**config.mk**
```make
export PLATFORM = ihp-sg13g2
export DESIGN_NAME = pipelined_control
export DESIGN_NICKNAME = d
export VERILOG_FILES = /design/src/rtl/pipelined_control.sv
export SDC_FILE = /design/constraint.sdc
export NUM_CORES = 1
export LEC_CHECK = 0
export BUFFER_PORTS_ARGS = -buffer_cell sg13g2_buf_4
export CAP_MARGIN = 40
export CORE_MARGIN = 20
export CORE_UTILIZATION = 28
export DETAILED_ROUTE_END_ITERATION = 10
export GPL_ROUTABILITY_DRIVEN = 1
export GPL_TIMING_DRIVEN = 0
export PLACE_DENSITY = 0.52
export SETUP_SLACK_MARGIN = 0.15
export SLEW_MARGIN = 30
export SYNTH_ARGS = -nofsm -noshare
export SYNTH_HDL_FRONTEND = slang
export SYNTH_SLANG_ARGS = --single-unit
```
**constraint.sdc**
```tcl
create_clock -name clk -period 0.9 [get_ports clk]
set_clock_uncertainty 0.05 [all_clocks]
set_input_delay 0.045 -clock clk [delete_from_list [all_inputs] [get_ports clk]]
set_output_delay 0.045 -clock clk [all_outputs]
set_load 0.01 [all_outputs]
```
**src/rtl/pipelined_control.sv**
```systemverilog
// Pipelined RV32I control: decodes in Decode, registers the control word into Execute,
// resolves branches, sequences multi-cycle loads and delays RegWE to Writeback.
// Optional macro CTRL_SIGNED_BRANCH_EN makes BLT/BGE legal.
module pipelined_control #(
  parameter int unsigned WB_DEPTH    = 1,
  parameter int unsigned MEM_LATENCY = 1,
  parameter int unsigned CNT_W       = 3
) (
  input  logic       clk,
  input  logic       nreset,
  input  logic [6:0] op_D,
  input  logic [2:0] funct3_D,
  input  logic       funct7b5_D,
  input  logic       stall_D,
  input  logic       flush_E,
  input  logic       zero_E,
  input  logic       negative_E,
  output logic [1:0] ImmFormatD,
  output logic       RegWE_E,
  output logic       OpBSrcE,
  output logic [1:0] ExPathE,
  output logic [2:0] ALUFuncE,
  output logic       MemWriteE,
  output logic       PCSrcE,
  output logic       RegWE_W,
  output logic       stall_F,
  output logic       illegal_E
);

  localparam logic [6:0] OpImm    = 7'b0010011;
  localparam logic [6:0] OpReg    = 7'b0110011;
  localparam logic [6:0] OpLoad   = 7'b0000011;
  localparam logic [6:0] OpStore  = 7'b0100011;
  localparam logic [6:0] OpBranch = 7'b1100011;
  localparam logic [6:0] OpJal    = 7'b1101111;

  localparam logic [CNT_W-1:0] LoadWait = CNT_W'(MEM_LATENCY - 1);

  typedef struct packed {
    logic       reg_we;
    logic       op_b_src;
    logic [1:0] ex_path;
    logic [2:0] alu_func;
    logic       mem_write;
    logic       branch;
    logic       jump;
    logic [2:0] funct3;
    logic       illegal;
  } ctrl_t;

  ctrl_t                word_d, e_d, e_q;
  logic [1:0]           imm_fmt_d;
  logic                 load_d, legal, alu_ok, br_ok, br_cond;
  logic [2:0]           alu_f;
  logic [CNT_W-1:0]     cnt_d, cnt_q;
  logic [WB_DEPTH-1:0]  wb_d, wb_q;
  logic                 load_wait, e_bubble, wb_in;

  always_comb begin
    word_d    = '0;
    imm_fmt_d = 2'b00;
    load_d    = 1'b0;
    legal     = 1'b1;
    alu_ok    = 1'b1;
    alu_f     = 3'b000;
    br_ok     = 1'b0;
    case (funct3_D)
      3'b000:  alu_f = (op_D == OpReg && funct7b5_D) ? 3'b001 : 3'b000;
      3'b010:  alu_f = 3'b001;
      3'b100:  alu_f = 3'b100;
      3'b110:  alu_f = 3'b011;
      3'b111:  alu_f = 3'b010;
      default: alu_ok = 1'b0;
    endcase
    case (funct3_D)
      3'b000, 3'b001: br_ok = 1'b1;
`ifdef CTRL_SIGNED_BRANCH_EN
      3'b100, 3'b101: br_ok = 1'b1;
`endif
      default:        br_ok = 1'b0;
    endcase
    word_d.funct3 = funct3_D;
    case (op_D)
      OpImm, OpReg: begin
        legal           = alu_ok;
        word_d.reg_we   = 1'b1;
        word_d.op_b_src = (op_D == OpImm);
        word_d.alu_func = alu_f;
      end
      OpLoad: begin
        word_d.reg_we   = 1'b1;
        word_d.op_b_src = 1'b1;
        word_d.ex_path  = 2'b01;
        load_d          = 1'b1;
      end
      OpStore: begin
        word_d.op_b_src  = 1'b1;
        imm_fmt_d        = 2'b01;
        word_d.mem_write = 1'b1;
      end
      OpBranch: begin
        legal           = br_ok;
        imm_fmt_d       = 2'b10;
        word_d.alu_func = 3'b001;
        word_d.branch   = 1'b1;
      end
      OpJal: begin
        word_d.reg_we  = 1'b1;
        word_d.ex_path = 2'b10;
        imm_fmt_d      = 2'b11;
        word_d.jump    = 1'b1;
      end
      default: legal = 1'b0;
    endcase
    // Unsupported encodings become a clean bubble that only flags illegal.
    if (!legal) begin
      word_d         = '0;
      word_d.illegal = 1'b1;
      imm_fmt_d      = 2'b00;
      load_d         = 1'b0;
    end
  end

  always_comb begin
    br_cond = 1'b0;
    case (e_q.funct3)
      3'b000:  br_cond = zero_E;
      3'b001:  br_cond = !zero_E;
`ifdef CTRL_SIGNED_BRANCH_EN
      3'b100:  br_cond = negative_E;
      3'b101:  br_cond = !negative_E;
`endif
      default: br_cond = 1'b0;
    endcase
    PCSrcE = e_q.jump | (e_q.branch & br_cond);
  end

`ifndef CTRL_SIGNED_BRANCH_EN
  logic unused_negative;
  assign unused_negative = negative_E;
`endif

  assign load_wait = |cnt_q;
  assign e_bubble  = flush_E | PCSrcE;
  // Only the cycle an instruction leaves Execute forwards its RegWE; aborted loads never do.
  assign wb_in     = e_q.reg_we & ~load_wait & ~(stall_D & ~e_bubble);

  always_comb begin
    e_d   = e_q;
    cnt_d = cnt_q;
    if (e_bubble) begin
      e_d   = '0;
      cnt_d = '0;
    end else if (load_wait) begin
      cnt_d = cnt_q - CNT_W'(1);
    end else if (!stall_D) begin
      e_d   = word_d;
      cnt_d = load_d ? LoadWait : '0;
    end
  end

  always_comb begin
    wb_d    = wb_q;
    wb_d[0] = wb_in;
    for (int unsigned i = 1; i < WB_DEPTH; i++) wb_d[i] = wb_q[i-1];
  end

  always_ff @(posedge clk) begin
    if (!nreset) begin
      e_q   <= '0;
      cnt_q <= '0;
      wb_q  <= '0;
    end else begin
      e_q   <= e_d;
      cnt_q <= cnt_d;
      wb_q  <= wb_d;
    end
  end

  assign ImmFormatD = imm_fmt_d;
  assign RegWE_E    = e_q.reg_we;
  assign OpBSrcE    = e_q.op_b_src;
  assign ExPathE    = e_q.ex_path;
  assign ALUFuncE   = e_q.alu_func;
  assign MemWriteE  = e_q.mem_write;
  assign illegal_E  = e_q.illegal;
  assign stall_F    = load_wait;
  assign RegWE_W    = wb_q[WB_DEPTH-1];

endmodule

```
==> Yosys cells after proc, flatten, opt, wreduce, memory -nomap -nowiden <==
Index checks and enable logic that the tools add are counted.
{ "word_totals": {"rom_bits": 0, "inputBits": 17, "wordCells": 67, "memories": 0, "ramBits": 0, "latchBits": 0, "reg_bits": 18} }
{ "classes": {"n_mux": 18, "div_mod_pow": 0, "mul": 0, "n_shift": 0, "bitwise_logic": 11, "order_cmp": 0, "addsub": 1, "n_reduce_logical": 13, "eq_ne": 13} }
{ "ops": {"columns": ["op", "count"], "rows": [
  ["3-bit case mux with 5 select lines", 1],
  ["7-bit by 6-bit equality test with 1-bit output (second input constant)", 2],
  ["7-bit equality test (second input constant)", 2],
  ["14-bit two-way mux", 1],
  ["3-bit equality test (second input constant)", 3],
  ["2-bit OR reduction", 4],
  ["7-bit by 2-bit equality test with 1-bit output (second input constant)", 1],
  ["7-bit by 5-bit equality test with 1-bit output (second input constant)", 1],
  ["1-bit two-way mux", 7],
  ["3-bit by 1-bit equality test with 1-bit output (second input constant)", 2],
  ["3-bit logical NOT", 2],
  ["3-bit two-way mux", 2],
  ["2-bit case mux with 3 select lines", 1],
  ["3-bit case mux with 2 select lines", 1],
  ["3-bit OR reduction", 2],
  ["1-bit NOT", 5],
  ["5-bit OR reduction", 1],
  ["1-bit bitwise AND", 4],
  ["1-bit case mux with 2 select lines", 2],
  ["2-bit case mux with 2 select lines", 1],
  ["4-bit OR reduction", 1],
  ["3-bit by 2-bit equality test with 1-bit output (second input constant)", 1],
  ["1-bit case mux with 3 select lines", 1],
  ["3-bit by 1-bit subtractor with 3-bit output (second input constant)", 1],
  ["6 further kinds", 7]
]} }

==> Longest topological paths before layout <==
Gate-level depths: netlist of the first run.
{ "depth": {"ltp_word": 9, "ltp_mapped": 6, "mapped_depth_nobuf": 5} }

==> Worst setup path after synthesis of the first run <==
OpenSTA, ideal clock, no wires.
{ "synth_path": {"path_kind": "register to register", "start": "register cnt_q[0]", "end": "register e_q, in the netlist ALUFuncE[1]", "setup_slack_ns": -0.057, "n_path_buf": 0, "arrival_ns": 0.783, "period_less_slack_ns": 0.957, "path_stages_with_launch": 6, "path_cell_list": "dfrbpq_1 > nor3_2 > nand2b_2 > nor3_2 > nand4_1 > a21oi_1"} }
{ "synth_via": {"elab_chain_len": 3} }
{ "synth_lines": {"columns": ["element", "line_no", "text"], "rows": [
  ["start, declared", "55", "logic [CNT_W-1:0] cnt_d, cnt_q;"],
  ["start signal, assigned", "175", "cnt_q <= cnt_d;"],
  ["3-bit OR reduction", "143", "assign load_wait = |cnt_q;"],
  ["1-bit NOT (no source line)", null, null],
  ["2-bit AND reduction (no source line)", null, null],
  ["end signal, assigned", "170", "e_q <= '0;"],
  ["end signal, assigned", "174", "e_q <= e_d;"],
  ["end, declared", "51", "ctrl_t word_d, e_d, e_q;"]
]} }
Every way passes these cells.
A chain may end at the register's enable or synchronous reset.

==> Final worst setup path of the first run <==
{ "layout_path": {"start": "register cnt_q[1]", "end": "register e_q, in the netlist ALUFuncE[0]"} }
Same word-level chain as after synthesis.

==> results of run 1 <==
[state kept, by name, indices dropped and copies added, names as in the netlist]
signal,cells
OpBSrcE,1
RegWE_E,1
cnt_q,3
e_q,4
RegWE_W,1
ALUFuncE,3
illegal_E,1
MemWriteE,1
ExPathE,2
[report_power, final]
| part | switching (W) | internal [W] |
|---|---|---|
| logic | 0.0000833 | 0.000119 |
| clock network | 0.000180 | 0.000214 |
| registers | 0.00000112 | 0.00102 |
[cell usage in the layout, fill, tap and decap left out]
cell type and count:
buf_16 2, nor3_1 2, nor2_2 4, a21oi_2 2
a22oi_1 5, nor2b_1 2, or4_1 1, a221oi_1 1
nor3_2 6, nand4_1 4, nand2_1 11, buf_2 7
or2_1 3, xnor2_1 1, tiehi 17, nand2b_1 1
nor2b_2 2, and2_2 1, nand3_1 4, dfrbpq_1 13
nor4_2 2, and2_1 4, nand2_2 5, and3_1 1
mux2_1 1, a21o_1 1, nand2b_2 1, a21oi_1 8
buf_8 12, inv_1 7, dlygate4sd3_1 3, dfrbpq_2 4
buf_1 20, inv_2 1, nor2_1 5, o21ai_1 4
buf_4 29
[stage by stage]
| stage | util, % | TNS (ps) | cells | hold slack [ps] |
|---|---|---|---|---|
| CTS | 47.8 | -1180 | 193 | 2.42 |
| floorplan | - | -70.9 | 129 | 65.9 |
| finish | 49.9 | -1160 | 197 | 5.67 |
| detailed placement | 39.4 | -3340 | 161 | 164 |
| global route | 49.9 | -2620 | 197 | 4.33 |
| global placement | 39.0 | -1490 | 158 | 153 |
[tightest hold or removal path, cell delays in order]
cell and delay [ps]:
buf_4 70, nand4_1 40, a21oi_1 50
[kinds of logic (layout without fill, tap and decap cells)]
kind of cell | Yosys count | after routing | synth area share, %
xor gates and xnor gates | 1 | 1 | 0.844
muxes | 1 | 1 | 1.05
other | 1 | 17 | 0.422
buffers and inverters | 13 | 81 | 5.27
DFF | 17 | 17 | 48.4
AOI/OAI and AO/OA | 21 | 21 | 12.1
and+or+nand+nor | 59 | 59 | 31.9
[worst paths after layout]
check                    from           to  slack, ps  cells after the start
setup / recovery     cnt_q[1]  ALUFuncE[0]       -100                      5
hold / removal    funct3_D[2]  ALUFuncE[1]          6                      3
setup reg to reg     cnt_q[1]  ALUFuncE[0]       -100                      5
hold reg to reg      cnt_q[0]     cnt_q[0]        240                      1
[layer usage]
metal   global-route usage [%]  up-vias  routed length, um
Metal1                       -      552                  -
Metal2                    11.3      439               2420
Metal3                    6.58       10               1740
Metal4                       0        0                 25
Metal5                       0        -                  0
[repair_timing]
| action | in CTS | in global routing |
|---|---|---|
| setup buffers | 22 | 3 |
| hold endpoints to repair | 1 | 1 |
| hold buffers | 2 | 1 |
| endpoints found under the setup margin | 21 | 21 |
| pin swaps | 19 | 6 |
| gates resized for setup | 36 | 9 |
[cell type report]
cell class | instances | area, um2 | area share [%]
buffer | 8 | 92.5 | 3.15
clock buffer | 5 | 72.6 | 2.47
clock inverter | 3 | 16.3 | 0.556
inverter | 5 | 29.0 | 0.989
multi-input combinational | 82 | 875 | 29.8
sequential | 17 | 840 | 28.6
tie | 17 | 123 | 4.20
timing repair buffer | 60 | 887 | 30.2
==> impl_results.md, run 1 <==
- Outcome: complete, but fails checks
- Violated checks: setup timing
- Final WL: 4180 um
- # diodes: 0
- Num rows: 20
- Core Region: 0.00588 mm2
- Vias in the first global route: 1035
- Nets: 213
- Max H-tree Level: 2
- Critical Path AT: 1010 ps
- Routed len/inst: 21.2 um
- First-pass iteration count of the detailed router: 4
- CTS tree: done
- Final hold viol count: 0
- Slowest CP cell: dfrbpq_2
- Clock-pin slew on the worst setup and hold paths: 40 ps
- Rel. slew slack: 93.8%
- Cell Area, Placed: 0.00231 mm2
- Insertion delay of the later-clocked pin in the worst-skew pair: 190 ps
- Worst path max stage delay: 190 ps
- Worst hold path class: in2reg
- Leak: 207 nW
- Die Width: 118 um
- Place WS: -290 ps
- Slew @ Worst Pin: 154 ps
- Post-synth top cells: 17 x dfrbpq_1, 14 x nand2_1, 10 x a21oi_1
- Top Ports: 31
- Sequential share of the synthesized area: 48.4%
- Synth top area share: 48.4%
- Tot Pwr: 0.00162 W
- Fin crit share: 111%
- Most common cell in the synthesized netlist: dfrbpq_1
- Min Clock Period, post-route: 999 ps
- Family with the most delay on the worst path: simple AND/OR/NAND/NOR gates
- DR DRC count: 0
- Total of max-cap violations: 0
- Largest net degree at the start of global routing: 9
- Mapped Cells: 113
- Total CTS buffers: 5
- Max Root-Sink Buffers: 2
- Worst VDD drop: 2.26 mV
- RSZ-0062 raised after global routing: yes
- Cell area after layout: 0.00294 mm2
- Top cells by area, synth: dfrbpq_1 48%, nand2_1 5.9%, a21oi_1 5.3%
- Max FO, Critical Path: 4
- Initial Util: 29.3%
- Mapped cell area: 0.00172 mm2
- Cell taking the most area after synthesis: dfrbpq_1
- Gr usage total: 4.31%
- Setup CP Type: reg2reg
- Die Y: 118 um
- Top achievable clock speed: 1000 MHz
- Area Growth Syn to Fin: 70.7%
- Post-synthesis register bit count: 17
- CP Launch Type: register
- DRT iter0 DRCs: 46
- First-pass GRT wire length: 6580 um
- Critical-path cell list: nor3_2, nor2b_2, and2_2, nand3_1, a21oi_1
- DPL Wire Length: 3050 um
- Count of pins over their slew limit: 0
- N_taps: 0
- Share of cells above drive strength 1: 39.6%
- Routed vias/inst: 5.08
- CP Capture Type: register
- Worst Path Required: 910 ps
- Pwr/cell area: 553 mW/mm2
- YS warnings: 1
- Vias: 1001
- Max-fanout violation count: 0
- Clock tree sinks: 17
- Die area: 0.0140 mm2
- Number of port buffers: 29
- Final Worst Setup Slack: -98.8 ps
- Final setup fails: 16
- Clock root buffer: buf_4
- Mapped Avg Cell Area: 15.2 um2
- Initial antenna violation count: 0
- Worst path bufs/invs: 0
- Grt ovf: 0
- Synth unique cells: 28
- Remaining antenna violation count: 0
- Main synth FF type: dfrbpq_1
- # fillers: 344
- GPL Wtd Cong: 0.504
(Power assumes the default switching activity.)
==> run 2: changes to the inputs <==
--- a/config.mk
+++ b/config.mk
@@ -7,12 +7,13 @@
 export LEC_CHECK = 0
 export BUFFER_PORTS_ARGS = -buffer_cell sg13g2_buf_4
 export CAP_MARGIN = 40
+export CORE_ASPECT_RATIO = 1.25
 export CORE_MARGIN = 20
 export CORE_UTILIZATION = 28
 export DETAILED_ROUTE_END_ITERATION = 10
 export GPL_ROUTABILITY_DRIVEN = 1
 export GPL_TIMING_DRIVEN = 0
-export PLACE_DENSITY = 0.52
+export PLACE_DENSITY = 0.5
 export SETUP_SLACK_MARGIN = 0.15
 export SLEW_MARGIN = 30
 export SYNTH_ARGS = -nofsm -noshare
==> constraint.sdc (replaced) <==
create_clock -name clk -period 1.1 [get_ports clk]
set_clock_uncertainty 0.05 [all_clocks]
set_input_delay 0.055 -clock clk [delete_from_list [all_inputs] [get_ports clk]]
set_output_delay 0.055 -clock clk [all_outputs]
set_load 0.01 [all_outputs]
==> run 2 against run 1 <==
Effect of this change: the run now ends clean; sequential power down 19%; final cell count down 1.5%; clock power down 17%; count of clock-buffer cells in the layout unchanged; combinational power down 29%; sequential cell count unchanged; critical path depth unchanged; maximum frequency up 3.7%; worst setup slack better by 240 ps; design area down 5.4%; first-iteration DRC count down 11%; global-route usage up 0.075 points.
==> impl_results.md, run 2 (synthesized netlist as in run 1, its figures left out) <==
- DRT iter0 DRCs: 41 (-11%)
- Final setup fails: 0 (-16)
- Total of max-cap violations: 0 (unchanged)
- Total CTS buffers: 5 (unchanged)
- Rel. slew slack: 94.2% (+0.36 points)
- # fillers: 359 (+4.4%)
- Top Ports: 31 (unchanged)
- Final WL: 4180 um (about the same)
- Initial antenna violation count: 0 (unchanged)
- Leak: 204 nW (-1.3%)
- Routed len/inst: 21.5 um (+1.4%)
- Number of port buffers: 29 (unchanged)
- First-pass GRT wire length: 6560 um (-0.32%)
- First-pass iteration count of the detailed router: 4 (unchanged)
- Final hold viol count: 0 (unchanged)
- RSZ-0062 raised after global routing: yes
- Sequential share of power: 63.9% (+0.7 points)
- Internal power: 0.00109 W (-20%)
- Vias in the first global route: 1028 (-0.68%)
- Insertion delay of the later-clocked pin in the worst-skew pair: 190 ps (about the same)
- Share of cells above drive strength 1: 37.6% (-2.0 points)
- CP Launch Type: register
- CP Capture Type: register
- Hold Slack: 28.3 ps (+22.6 ps)
- Clock root buffer: buf_4
- Worst VDD drop: 2.07 mV (-8.8%)
- Worst Path Required: 1090 ps (+180 ps)
- Final cell count without fillers: 194 (-1.5%)
- Nets: 210 (-1.4%)
- Core Region: 0.00579 mm2 (-1.5%)
- CTS tree: done
- Largest net degree at the start of global routing: 9 (unchanged)
- Setup TNS: 0 ps (+1160 ps)
- Remaining antenna violation count: 0 (unchanged)
- # diodes: 0 (unchanged)
- Clock share of power: 25.0% (+0.7 points)
- Grt ovf: 0 (unchanged)
- Count of pins over their slew limit: 0 (unchanged)
- Routed vias/inst: 4.98 (-1.9%)
- Clock-pin slew on the worst setup and hold paths: 40 ps (about the same)
- Min Clock Period, post-route: 963 ps (-35.4 ps)
- N_taps: 0 (unchanged)
- Initial Util: 29.7% (+0.46 points)
- Placed Cells incl. Taps: 161 (unchanged)
- Max Root-Sink Buffers: 2 (unchanged)
- Most flop-heavy register: e_q
- Max H-tree Level: 2 (unchanged)
- Die Y: 128 um (+7.8%)
- Die Width: 110 um (-7.0%)
- Critical Path AT: 950 ps (-60 ps)
- Tot Pwr: 0.00131 W (-19%)
- Multi-input logic area: 869 um2 (-0.62%)
- Slew @ Worst Pin: 145 ps (-8.95 ps)
- Worst hold path class: in2reg
- Outcome: complete, no violations
- P_sw: 0.000221 W (-17%)
- Die area: 0.0141 mm2 (+0.29%)
- Clock tree sinks: 17 (unchanged)
- Reg area: 840 um2 (unchanged)
- Most frequent cells in the layout: 34 x buf_4, 21 x buf_1, 17 x tiehi
- Num rows: 22 (+10%)
- GPL Wtd Cong: 0.514 (+2.0%)
- Largest register FFs: 4 (unchanged)
- Fin crit share: 87.6% (-23 points)
- DPL Wire Length: 3150 um (+3.3%)
- Pwr/cell area: 473 mW/mm2 (-14%)
- Setup CP Type: reg2reg
- Area Growth Syn to Fin: 61.4%
- Combinational Power Share: 11.1% (-1.4 points)
- Vias: 967 (-3.4%)
- Gr usage total: 4.38% (+0.075 points)
- Max FO, Critical Path: 7 (+3)
- Top achievable clock speed: 1040 MHz (+3.7%)
- Commonest non-fill, non-tap cell in the layout: buf_4
- DR DRC count: 0 (unchanged)
- Net Sw Frac: 16.8% (+0.52 points)
- Max-fanout violation count: 0 (unchanged)
run 2: area by class of cell:
cell class              instances  share of cell area [%]
inverters                       5                    1.05
flip-flops and latches         17                    30.3
plain buffers                   8                    2.81
clock buffers                   5                    2.61
tie cells                      17                    4.44
clock inverters                 3                   0.588
multi-input cells              82                    31.3
repair buffers                 57                    26.9
run 2: per-layer routing:
| layer | vias up | global-route usage (%) | wire (um) |
|---|---|---|---|
| Metal1 | 548 | - | - |
| Metal3 | 6 | 6.94 | 1820 |
| Metal4 | 0 | 0 | 13 |
| Metal2 | 413 | 11.2 | 2350 |
| Metal5 | - | 0 | 0 |
run 2: per-stage QoR:
stage          cell area (um2)  setup slack [ps]  util [%]
4_1_cts                   2600               109      45.0
6_report                  2780               137      48.0
2_1_floorplan             1840               153         -
3_5_place_dp              2280              -160      39.4
5_1_grt                   2780              53.2      48.0
3_3_place_gp              2260             -50.2      39.0
run 2: power groups by stage:
stage | logic [W] | registers (W) | clock network [W]
after floorplan | 0.0000457 | 0.000848 | 0
after global placement | 0.000102 | 0.000848 | 0
after CTS | 0.000128 | 0.000838 | 0.000340
final | 0.000145 | 0.000839 | 0.000328
after global routing | 0.000159 | 0.000837 | 0.000373
after detailed placement | 0.000105 | 0.000848 | 0
run 2: final timing paths:
| kind | endpoint | from | cells after the start | slack [ps] |
|---|---|---|---|---|
| worst max-delay path | illegal_E | cnt_q[1] | 5 | 140 |
| worst min register to register | cnt_q[0] | cnt_q[0] | 1 | 240 |
| worst max register to register | illegal_E | cnt_q[1] | 5 | 140 |
| worst min-delay path | e_q[2] | funct3_D[1] | 3 | 30 |
run 2: what timing repair did:
item / in CTS / in global routing
resized for setup: 18 / 19
cloned: 0 / 0
endpoints found under the setup margin: 18 / 20
setup buffers: 16 / 6
hold buffers: 2 / 1
hold endpoints to repair: 1 / 1
pin swaps: 11 / 15
run 2: critical path: stages (launching register included):
cell,delay (ps)
dfrbpq_2,190
nor3_2,130
nand2b_2,120
buf_2,110
buf_8,80
a221oi_1,140
